--- src/rtl/sipo_pkg.sv ---
// Shared definitions for the serial-in/parallel-out framing controller.
// Holds the controller state encoding, default geometry constants and a
// helper that sizes counters able to hold the values 0..n.
package sipo_pkg;

   typedef enum logic {
      ST_IDLE  = 1'b0,
      ST_SHIFT = 1'b1
   } state_e;

   localparam int DEF_WIDTH   = 4;
   localparam int DEF_TIMEOUT = 16;

   // Bits needed to represent 0..n (at least one bit).
   function automatic int cnt_width(input int n);
      return (n < 1) ? 1 : $clog2(n + 1);
   endfunction

endpackage

--- src/rtl/sipo_shift_reg.sv ---
// WIDTH-bit serial-in shift register, first bit migrates towards the MSB.
// Ports:
//   clk, rst    clock / asynchronous active-high reset
//   shift_en_i  take din_i this cycle
//   restart_i   with shift_en_i: discard contents, din_i becomes the only bit
//   din_i       serial data bit
//   q_o         current register contents
//   nxt_o       value the register takes at the next clock edge
module sipo_shift_reg #(
   parameter int WIDTH = 4
) (
   input  logic             clk,
   input  logic             rst,
   input  logic             shift_en_i,
   input  logic             restart_i,
   input  logic             din_i,
   output logic [WIDTH-1:0] q_o,
   output logic [WIDTH-1:0] nxt_o
);

   logic [WIDTH-1:0] sreg_q;
   logic [WIDTH-1:0] sreg_d;
   logic [WIDTH-1:0] shifted;

   generate
      if (WIDTH == 1) begin : g_one
         assign shifted = din_i;
      end else begin : g_many
         assign shifted = {sreg_q[WIDTH-2:0], din_i};
      end
   endgenerate

   always_comb begin
      sreg_d = sreg_q;
      if (shift_en_i) begin
         sreg_d = restart_i ? WIDTH'(din_i) : shifted;
      end
   end

   always_ff @(posedge clk or posedge rst) begin
      if (rst) begin
         sreg_q <= '0;
      end else begin
         sreg_q <= sreg_d;
      end
   end

   assign q_o   = sreg_q;
   assign nxt_o = sreg_d;

endmodule

--- src/rtl/sipo_frame_ctrl.sv ---
// Framing and hand-off controller for a serial-in/parallel-out path.
// Strobed serial bits are collected into a WIDTH-bit word (first bit ends at
// the MSB) and handed to a single-entry output buffer with valid/ready.
// Ports:
//   clk, rst     clock / asynchronous active-high reset
//   ser_in       serial data bit, sampled when ser_vld=1
//   ser_vld      bit strobe
//   frame_start  current strobed bit is bit 1 of a frame
//   out_rdy      consumer ready
//   clr_ovr      clears the sticky overrun flag
//   par_out      buffered word
//   par_vld      par_out holds an untransferred word
//   overrun      sticky: a completed word was dropped
//   frame_err    one-cycle pulse after a restart or a timeout abort
//   busy         frame in progress (SHIFT state)
//   bit_cnt      bits captured in the current frame
//
// Handshake: a word moves to the consumer on any cycle where par_vld and
// out_rdy are both high; while par_vld=1 and no transfer happens, par_out
// holds its value and par_vld stays high.
module sipo_frame_ctrl
   import sipo_pkg::*;
#(
   parameter int WIDTH   = DEF_WIDTH,
   parameter int TIMEOUT = DEF_TIMEOUT
) (
   input  logic                          clk,
   input  logic                          rst,
   input  logic                          ser_in,
   input  logic                          ser_vld,
   input  logic                          frame_start,
   input  logic                          out_rdy,
   input  logic                          clr_ovr,
   output logic [WIDTH-1:0]              par_out,
   output logic                          par_vld,
   output logic                          overrun,
   output logic                          frame_err,
   output logic                          busy,
   output logic [cnt_width(WIDTH)-1:0]   bit_cnt
);

   localparam int CW = cnt_width(WIDTH);
   localparam int IW = cnt_width(TIMEOUT);
   localparam logic [CW-1:0] LAST_BIT = CW'(WIDTH - 1);
   localparam logic [IW-1:0] IDLE_LAST = IW'((TIMEOUT > 0) ? TIMEOUT - 1 : 0);

   state_e           state_q, state_d;
   logic [CW-1:0]    bit_cnt_q, bit_cnt_d;
   logic [IW-1:0]    idle_q, idle_d;
   logic [WIDTH-1:0] par_out_q, par_out_d;
   logic             par_vld_q, par_vld_d;
   logic             ovr_q, ovr_d;
   logic             ferr_q, ferr_d;

   logic             shift_en;
   logic             restart;
   logic             complete;
   logic             abort;
   logic             xfer;
   logic [WIDTH-1:0] sreg;
   logic [WIDTH-1:0] word;

   sipo_shift_reg #(.WIDTH(WIDTH)) u_sreg (
      .clk        (clk),
      .rst        (rst),
      .shift_en_i (shift_en),
      .restart_i  (restart),
      .din_i      (ser_in),
      .q_o        (sreg),
      .nxt_o      (word)
   );

   // Frame FSM and counters
   always_comb begin
      state_d   = state_q;
      bit_cnt_d = bit_cnt_q;
      idle_d    = idle_q;
      shift_en  = 1'b0;
      restart   = 1'b0;
      complete  = 1'b0;
      abort     = 1'b0;
      case (state_q)
         ST_IDLE: begin
            if (ser_vld && frame_start) begin
               shift_en = 1'b1;
               restart  = 1'b1;
               idle_d   = '0;
               if (WIDTH == 1) begin
                  complete = 1'b1;
               end else begin
                  state_d   = ST_SHIFT;
                  bit_cnt_d = CW'(1);
               end
            end
         end
         ST_SHIFT: begin
            if (ser_vld) begin
               shift_en = 1'b1;
               idle_d   = '0;
               if (frame_start) begin
                  // Restart: partial frame dropped, this bit is bit 1.
                  restart   = 1'b1;
                  abort     = 1'b1;
                  bit_cnt_d = CW'(1);
               end else if (bit_cnt_q == LAST_BIT) begin
                  complete  = 1'b1;
                  state_d   = ST_IDLE;
                  bit_cnt_d = '0;
               end else begin
                  bit_cnt_d = bit_cnt_q + CW'(1);
               end
            end else if (TIMEOUT > 0) begin
               if (idle_q == IDLE_LAST) begin
                  abort     = 1'b1;
                  state_d   = ST_IDLE;
                  bit_cnt_d = '0;
                  idle_d    = '0;
               end else begin
                  idle_d = idle_q + IW'(1);
               end
            end
         end
         default: begin
            state_d   = ST_IDLE;
            bit_cnt_d = '0;
            idle_d    = '0;
         end
      endcase
   end

   // Output buffer: a completed word (taken from the shift register's next
   // value, so it lands in the same edge as the completing bit) is accepted
   // if the buffer is empty or is being emptied this cycle.
   assign xfer = par_vld_q && out_rdy;

   always_comb begin
      par_out_d = par_out_q;
      par_vld_d = par_vld_q && !xfer;
      ovr_d     = ovr_q && !clr_ovr;
      ferr_d    = abort;
      if (complete) begin
         if (!par_vld_q || xfer) begin
            par_out_d = word;
            par_vld_d = 1'b1;
         end else begin
            ovr_d = 1'b1;
         end
      end
   end

   always_ff @(posedge clk or posedge rst) begin
      if (rst) begin
         state_q   <= ST_IDLE;
         bit_cnt_q <= '0;
         idle_q    <= '0;
         par_out_q <= '0;
         par_vld_q <= 1'b0;
         ovr_q     <= 1'b0;
         ferr_q    <= 1'b0;
      end else begin
         state_q   <= state_d;
         bit_cnt_q <= bit_cnt_d;
         idle_q    <= idle_d;
         par_out_q <= par_out_d;
         par_vld_q <= par_vld_d;
         ovr_q     <= ovr_d;
         ferr_q    <= ferr_d;
      end
   end

   assign par_out   = par_out_q;
   assign par_vld   = par_vld_q;
   assign overrun   = ovr_q;
   assign frame_err = ferr_q;
   assign busy      = (state_q == ST_SHIFT);
   assign bit_cnt   = bit_cnt_q;

endmodule

--- config.mk ---
export PLATFORM = ihp-sg13g2
export DESIGN_NAME = sipo_frame_ctrl
export DESIGN_NICKNAME = d
export VERILOG_FILES = /design/src/rtl/sipo_pkg.sv /design/src/rtl/sipo_shift_reg.sv /design/src/rtl/sipo_frame_ctrl.sv
export SDC_FILE = /design/constraint.sdc
export NUM_CORES = 1
export LEC_CHECK = 0
export BUFFER_PORTS_ARGS = -buffer_cell sg13g2_buf_2
export CAP_MARGIN = 30
export CORE_AREA = 20 20 83 86
export CTS_BUF_LIST = sg13g2_buf_2
export CTS_CLUSTER_DIAMETER = 60
export DETAILED_ROUTE_END_ITERATION = 10
export DIE_AREA = 0 0 103 106
export GPL_TIMING_DRIVEN = 0
export PLACE_DENSITY = 0.69
export RECOVER_POWER = 50
export SYNTH_ARGS = -nofsm -noshare
export SYNTH_HDL_FRONTEND = slang
export SYNTH_SLANG_ARGS = --single-unit
--- constraint.sdc ---
create_clock -name clk -period 0.95 [get_ports clk]
set_clock_uncertainty 0.05 [all_clocks]
set_input_delay 0.095 -clock clk [delete_from_list [all_inputs] [get_ports clk]]
set_output_delay 0.095 -clock clk [all_outputs]
set_load 0.01 [all_outputs]
==> results of run 1 <==
==> timing repair <==
action | CTS | global route
setup buffers | 9 | 5
endpoints found under the hold margin | 1 | 0
gates resized for setup | 1 | 2
setup endpoints to repair | 4 | 9
hold buffers | 1 | 0
pin swaps | 4 | 4
==> per-layer routing <==
metal   vias up  track usage  part of all wire  wire [um]
Metal4        0            0             0.013         40
Metal1      409            -                 -          -
Metal5        -            0                 0          0
Metal2      344       0.1034              0.51       1568
Metal3        8      0.06781              0.47       1442
==> where the power goes <==
| part | switching, mW | total (mW) | internal (mW) |
|---|---|---|---|
| Combinational | 0.203 | 0.399 | 0.195 |
| Clock | 0.173 | 0.297 | 0.124 |
| Sequential | 0.0939 | 1.48 | 1.39 |
| Total | 0.470 | 2.18 | 1.71 |
==> worst max-delay path, delay by kind of cell (launching register included) <==
family	cells	cell delay, ns
muxes	1	0.16
and+or+nand+nor	2	0.32
buffers and inverters	2	0.15
DFF	1	0.23
==> per-stage QoR <==
step	hold slack [ns]	instance area, um^2
final	0.05371	2036
after global routing	0.03429	2036
after CTS	0.05411	2027
after detailed placement	0.2065	1885
after global placement	0.1916	1856
after floorplan	0.1260	1711
==> state kept, by name, indices dropped and copies added, names as in the netlist <==
| name | cells |
|---|---|
| bit_cnt | 3 |
| busy | 1 |
| frame_err | 1 |
| idle_q | 5 |
| overrun | 1 |
| par_out | 4 |
| par_vld | 1 |
| u_sreg.q_o | 4 |
==> logic make-up (layout without fill, tap and decap cells) <==
group                  after synthesis  count (layout)  synth area share
AND/OR/NAND/NOR                     30              30            0.1630
buffers and inverters               14              51           0.06710
flip-flops                          20              20            0.5751
multiplexers                         6               6           0.06390
AO/OA/AOI/OAI                       24              24            0.1309
==> worst max path at each step <==
stage / startpoint / to / slack [ns] / cells past startpoint
2_1_floorplan: bit_cnt[0] / par_out[1] / -0.04 / 5
3_3_place_gp: bit_cnt[0] / par_out[3] / -0.11 / 5
3_5_place_dp: bit_cnt[0] / par_out[1] / -0.13 / 5
4_1_cts: bit_cnt[1] / par_out[1] / -0.1 / 5
5_1_grt: bit_cnt[0] / par_out[1] / -0.15 / 5
6_report: busy / par_out[1] / -0.09 / 5
==> cell type report <==
type	count	area (um^2)
sequential	20	985.2
multi-input combinational	60	615.1
timing repair buffer	31	264.9
inverter	11	61.69
clock buffer	6	54.43
fill	210	1738
buffer	3	54.43
==> synthesized netlist by cell type <==
cell type | instances | area (um^2)
sg13g2_a21oi_1 | 7 | 63.50
sg13g2_a22oi_1 | 3 | 32.55
sg13g2_and2_1 | 4 | 36.29
sg13g2_and3_1 | 1 | 12.70
sg13g2_and4_1 | 1 | 14.52
sg13g2_buf_1 | 1 | 7.258
sg13g2_buf_8 | 2 | 47.17
sg13g2_dfrbpq_1 | 20 | 979.8
sg13g2_inv_1 | 11 | 59.88
sg13g2_mux2_1 | 6 | 108.9
sg13g2_nand2_1 | 6 | 43.55
sg13g2_nand2b_1 | 2 | 18.14
sg13g2_nand3_1 | 3 | 27.22
sg13g2_nand3b_1 | 1 | 12.70
sg13g2_nand4_1 | 2 | 21.77
sg13g2_nor2_1 | 7 | 50.80
sg13g2_nor2b_1 | 1 | 9.072
sg13g2_nor3_1 | 1 | 9.072
sg13g2_nor4_2 | 1 | 21.77
sg13g2_o21ai_1 | 14 | 127.0
==> results by stage, run 1 <==
Setup path:
- The depth of the worst register-to-register path is 5.
- The setup slack of the most critical reg-to-reg path is -0.09 ns.
- Along the worst path, the maximum fanout reaches 7.
- The arrival time of the worst setup path is 1.07 ns.
- The worst register-to-register path ends at par_out[1].
- The kind of critical path is reg2reg.
- The signal on the critical path passes through inv_2 > nor4_2 > and2_1 > buf_8 > mux2_1.
- The worst reg2reg path startpoint is busy.
- The element type at the critical path end is a register.
- On the worst path, the slowest cell contributes a delay of approximately 0.23 ns.
- For the worst setup path, the data required time is 0.98 ns.
- The slowest stage of the critical path belongs to the cell sg13g2_dfrbpq_2.
- The type of element launching the critical path is a register.

Layout:
- Compared with the post-synthesis result, the final layout area differs by 19.49%.
- Once layout is complete, the utilization of the core stands at 0.5394.
- The share of cells above drive strength 1 is 0.2366.
- The layout net count is around 140.
- The leading cell type in the layout, fill and taps excluded is sg13g2_buf_2.
- For this run, the number of standard cells in the final layout without fillers is around 130.
- The library cells used most frequently in the layout, excluding fill and tap cells, are sg13g2_buf_2, sg13g2_dfrbpq_1, sg13g2_buf_1, sg13g2_o21ai_1, sg13g2_inv_1.
- 0 antenna diodes ended up in the layout.

Global route:
- The number of global-route vias before repair is 789.
- The sum of overflow across all layers after global routing is 0.
- The global router's overall resource usage is 0.04152.
- The global-route wire length before repair is approximately 4800 um.
- The initial antenna violation count is 0.
- The pin count of the biggest net entering global routing is 9.

Placed design:
- The placed wire-length estimate is 2130 um.
- The post-placement cell count is 114.
- The routability congestion estimate from global placement is 0.5123.
- Port buffering added 16 buffers.
- OpenSTA, run right after detailed placement, puts the worst setup slack at -0.1336 ns.

Yosys:
- Of the synthesized area, sequential elements account for 0.5751.
- The number of nets in the synthesized netlist is about 100.
- The post-synth design cell area is 0.001704 mm^2.
- The number of different library cells used by synthesis comes to 20.
- The total number of yosys warnings is 1.
- The number of flip-flops and latches in the synthesized netlist is 20.
- The synthesized netlist cell count is between 90 and 100.
- The average instance area after synthesis is 18.12 um^2.

Power:
- For this design the ratio of total power to cell area is ~1100 mW/mm^2.
- The maximum resistive drop on vdd is 5.953 mV.
- The total chip power is 2.178 mW.
- The total leakage power is approximately 120 nW.

CTS:
- The later-pin clock latency in the skew report is 0.20 ns.
- The number of clock buffers added by TritonCTS is 5.
- Counting along the longest clock path gives a buffer depth of 2.
- The clock tree from TritonCTS is built.
- The cell sitting at the root of the clock tree is a sg13g2_buf_2.
- The H-tree depth is 2.
- The sink count of the clock tree is 20.
- The clock-pin slew of the registers on the worst-case setup and hold paths is 0.06 ns.

Floorplanning:
- The area inside the core boundary is roughly 0.0038 mm^2.
- The count of pins on the block boundary is 18.
- The placement row count is 16.
- The initial standard-cell utilization of the core is 0.4514.
- The die covers ~0.011 mm^2.
- In this run the horizontal extent of the chip is 103 um.
- The vertical die dimension is between 100 and 150 um.
- For this floorplan the total number of well-tap instances is 0.

Detailed routing:
- The first detailed-routing pass ran for 3 iterations.
- The count of vias placed by the detailed router is 761.
- The first routing iteration left 33 violations.
- The post-detailed-route DRC marker count is 0.
- Once detail routing completed, the nets flagged for antenna violations numbered 0.
- The routed design has 3051 um of wire.
- Dividing the detail-routed wire length by the instance count gives ~23 um.
- Dividing the detail-routed via count by the number of cells gives 5.809.

STA:
- The actual transition at the worst max-transition pin is roughly 0.26 ns.
- The tightest slew margin relative to the limit is 0.8950.
- The max-slew violation total from the final report is 0.
- Setup violations remaining at the end of the flow were counted as 5.
- The number of failing hold endpoints at the final stage came to 0.
- The ratio of final minimum period to clock period is 1.092.
- The slack of the critical path is -0.08772 ns.
- For the final routed database, the setup TNS stands at -0.3728 ns.
- Setup repair after global routing could not meet its margin everywhere.
- Static timing analysis puts the maximum clock frequency at 963.6 MHz.
- The worst path in the final design needs a cycle of between 1 and 1.5 ns, including I/O delays and setup.
- The max-fanout violation count is 0.

Job:
- The number of max-cap violations is 0.

Hold path:
- The number of cells on the worst hold path is 2.
- The start point of the worst hold path is ser_in.
- The worst hold path class is in2reg.
- For hold timing, the worst endpoint is u_sreg.q_o[0].

Status:
- The flow ran to the end, but the final reports show violations.
- The final reports fail on negative setup slack.
No activity file was read; power rests on OpenSTA's default activity.
==> run 2, diff against run 1 <==
--- a/config.mk
+++ b/config.mk
@@ -7,13 +7,15 @@
 export LEC_CHECK = 0
 export BUFFER_PORTS_ARGS = -buffer_cell sg13g2_buf_2
 export CAP_MARGIN = 30
+export CELL_PAD_IN_SITES_DETAIL_PLACEMENT = 0
+export CELL_PAD_IN_SITES_GLOBAL_PLACEMENT = 1
 export CORE_AREA = 20 20 83 86
 export CTS_BUF_LIST = sg13g2_buf_2
 export CTS_CLUSTER_DIAMETER = 60
 export DETAILED_ROUTE_END_ITERATION = 10
 export DIE_AREA = 0 0 103 106
 export GPL_TIMING_DRIVEN = 0
-export PLACE_DENSITY = 0.69
+export PLACE_DENSITY_LB_ADDON = 0.1
 export RECOVER_POWER = 50
 export SYNTH_ARGS = -nofsm -noshare
 export SYNTH_HDL_FRONTEND = slang
==> constraint.sdc (replaced) <==
create_clock -name clk -period 1.3 [get_ports clk]
set_clock_uncertainty 0.05 [all_clocks]
set_input_delay 0.13 -clock clk [delete_from_list [all_inputs] [get_ports clk]]
set_output_delay 0.13 -clock clk [all_outputs]
set_load 0.01 [all_outputs]
==> run 2 against run 1 <==
Net effect:
- the run now ends clean
- global-route usage is 0.20 points lower
- register-to-register slack improved by 0.24 ns
- clock power decreased by 32%
- sequential share of layout area grew 2.9 points
- combinational power down 40%
- utilization decreased by 3.4 points
- final area is 6.2% lower
- via count down 6.7%
- final cell count down 9.2%
- total power shrank 30%
- worst setup slack improved by 0.24 ns
- largest power group unchanged
==> results by stage, run 2 (synthesis gave the netlist of run 1 again) <==
Placed design:
- The setup slack at placement is 0.1668 ns (+0.3004 ns).
- The total of buffers placed on input and output ports was 16 (unchanged).
- The placement-stage cell area was 0.001878 mm^2 (-0.39%).
- The routability congestion estimate from global placement is 0.5103 (-0.39%).
- The placed wire-length estimate is 2117 um (-0.61%).

Floorplanning:
- The area inside the core boundary is 0.003774 mm^2 (unchanged).
- The initial standard-cell utilization of the core is 0.4514 (unchanged).
- The width of the die is 103 um (unchanged).
- The count of pins on the block boundary is 18 (unchanged).
- The placement row count is 16 (unchanged).
- The vertical die dimension is 106 um (unchanged).
- The die outline area came to 0.01092 mm^2 (unchanged).
- The number of tap instances came to 0 (unchanged).

Status:
- The flow ran to the end, and the final reports show no timing, DRC or antenna violations.

CTS:
- The post-cts hold buffer count is 0 (-1).
- The TritonCTS buffer count is 5 (unchanged).
- The clock-pin slew of the registers on the worst-case setup and hold paths is 0.06 ns (about the same).
- The CTS root buffer is sg13g2_buf_2.
- The H-tree depth is 2 (unchanged).
- The number of buffers between clock root and the deepest sink came to 2 (unchanged).
- The later-pin clock latency in the skew report is 0.19 ns (about the same).
- TritonCTS built the clock tree.
- The buffers inserted during post-CTS setup optimization is 0 (-9).
- The number of gates resized after CTS came to 0 (-1).
- The sink count of the clock tree is 20 (unchanged).

Detailed routing:
- The count of vias placed by the detailed router is 710 (-6.7%).
- The total wirelength of the detailed-routed design is 2799 um (-8.3%).
- The wire length on Metal4 is 0 um (-100%).
- The number of iterations in the first detailed-routing pass is 4 (+1).
- The number of nets with antenna violations after routing is 0 (unchanged).
- The total routed wire length on the Metal2 layer is 1324 um (-16%).
- The DRC violation total after the first TritonRoute iteration came to 11 (-67%).
- The average routed wire per standard cell was 23.52 um (+0.99%).
- The detailed-routed wire length on Metal3 came to 1474 um (+2.2%).
- The via density per instance is 5.966 (+2.7%).
- The post-detailed-route DRC marker count is 0 (unchanged).

STA:
- The max-slew violation total from the final report was 0 (unchanged).
- The max-fanout violation count came to 0 (unchanged).
- Setup repair after global routing left no endpoint under its margin.
- The actual transition at the worst max-transition pin is 0.2649 ns (+0.001681 ns).
- The setup TNS is 0 ns (+0.3728 ns).
- The number of failing hold endpoints at the final stage is 0 (unchanged).
- The achievable frequency is 870.4 MHz (-9.7%).
- The setup violation total in the final timing report is 0 (-5).
- The tightest slew margin relative to the limit is 0.8944 (about the same).
- The final critical path time including I/O delays and setup is 1.149 ns (+0.1112 ns).
- The slack of the critical path was 0.1510 ns (+0.2388 ns).
- The final hold slack is 0.02255 ns (-0.03116 ns).
- The ratio of final minimum period to clock period is 0.8838 (-0.2085).

Layout:
- Leaving out fill and tap cells, the most frequent cell in the layout is sg13g2_dfrbpq_1.
- The share of cells above drive strength 1 is 0.1345 (-0.1022).
- The number of flip-flops under the largest register name is 5 (unchanged).
- The fraction of the core area covered by cells at the end of the flow came to 0.5058 (-0.03365).
- The post-route cell area is 0.001909 mm^2 (-6.2%).
- idle_q holds more flip-flops than any other register.
- The layout net count is 128 (-7.9%).
- The number of antenna repair diodes is 0 (unchanged).
- The layout overhead on the synthesized area is 12.03%.
- The library cells used most frequently in the layout, excluding fill and tap cells, are sg13g2_dfrbpq_1, sg13g2_o21ai_1, sg13g2_buf_1, sg13g2_buf_2, sg13g2_inv_1.
- The layout filler cell count is 235 (+12%).

Global route:
- The pin count of the biggest net entering global routing is 9 (unchanged).
- The Metal2 routing resource usage after global routing is 0.08828 (-0.01517).
- The global routing stage identified its most utilized layer as Metal2.
- The Metal4 global-route usage is 0 (unchanged).
- The global router's overall resource usage is 0.03950 (-0.002023).
- The number of global-route vias before repair was 777 (-1.5%).
- The Metal3 usage in global routing is 0.07176 (+0.003950).
- The sum of overflow across all layers after global routing was 0 (unchanged).
- The initial antenna violation count is 0 (unchanged).
- The global-route wire length before repair is 4586 um (-3.6%).

Power:
- The power per unit of standard cell area was 798.6 mW/mm^2 (-25%).
- The total leakage power came to 122.1 nW (+0.98%).
- The maximum resistive drop on vdd is 7.473 mV (+26%).

Setup path:
- The worst setup path is launched from a register.
- The worst setup path is captured at a register.
- The arrival time of the worst setup path was 1.18 ns (+0.11 ns).
- The worst endpoint required time is 1.33 ns (+0.35 ns).
- The highest fanout seen on the critical path was 6 (-1).
- By startpoint and endpoint, the worst setup path is classified as reg2reg.

Hold path:
- The min-delay analysis places its worst path in the category in2reg.

Job:
- The number of max-cap violations is 0 (unchanged).
[run 2: changes by cell type in the layout (fill, tap and decap cells not counted)]
cell	before	now
sg13g2_a21oi_1	6	7
sg13g2_a21oi_2	1	0
sg13g2_buf_1	14	13
sg13g2_buf_2	23	13
sg13g2_dfrbpq_1	17	20
sg13g2_dfrbpq_2	3	0
sg13g2_dlygate4sd3_1	1	0
sg13g2_inv_1	10	11
sg13g2_inv_2	1	0
[run 2: routing by layer]
metal | share of wire | vias up
Metal5 | 0 | -
Metal2 | 0.47 | 323
Metal3 | 0.53 | 0
Metal4 | 0 | 0
Metal1 | - | 387
[run 2: worst paths after layout]
kind                             from            end  slack [ns]  cells past startpoint
setup / recovery           bit_cnt[0]     par_out[3]        0.15                      5
hold / removal                clr_ovr        overrun        0.02                      2
setup reg to reg           bit_cnt[0]     par_out[3]        0.15                      5
hold reg to reg             idle_q[4]      idle_q[4]        0.23                      2
max in group asynchronous         rst      idle_q[1]        0.61                      4
min in group asynchronous         rst  u_sreg.q_o[0]        0.28                      3
[run 2: metrics by stage]
step | total power, mW | std cells
6_report | 1.524 | 119
5_1_grt | 1.600 | 119
4_1_cts | 1.553 | 119
3_5_place_dp | 1.356 | 114
3_3_place_gp | 1.350 | 110
2_1_floorplan | 1.238 | 94
[run 2: critical path, stage by stage (launching register included)]
cell             delay [ns]
sg13g2_dfrbpq_1        0.25
sg13g2_nand3_1         0.17
sg13g2_nor4_2          0.18
sg13g2_and2_1          0.15
sg13g2_buf_8           0.08
sg13g2_mux2_1          0.15
[run 2: final cells by class]
| class | instances | area [um^2] | share of cell area |
|---|---|---|---|
| repair buffers | 20 | 159.7 | 0.08365 |
| plain buffers | 3 | 54.43 | 0.02852 |
| flip-flops and latches | 20 | 979.8 | 0.5133 |
| inverters | 11 | 59.88 | 0.03137 |
| multi-input cells | 60 | 609.6 | 0.3194 |
| clock buffers | 5 | 45.36 | 0.02376 |
[run 2: power by group]
part           total (mW)  internal [mW]  switching (mW)
logic               0.241          0.118           0.123
clock network       0.203         0.0765           0.126
registers            1.08           1.01          0.0722
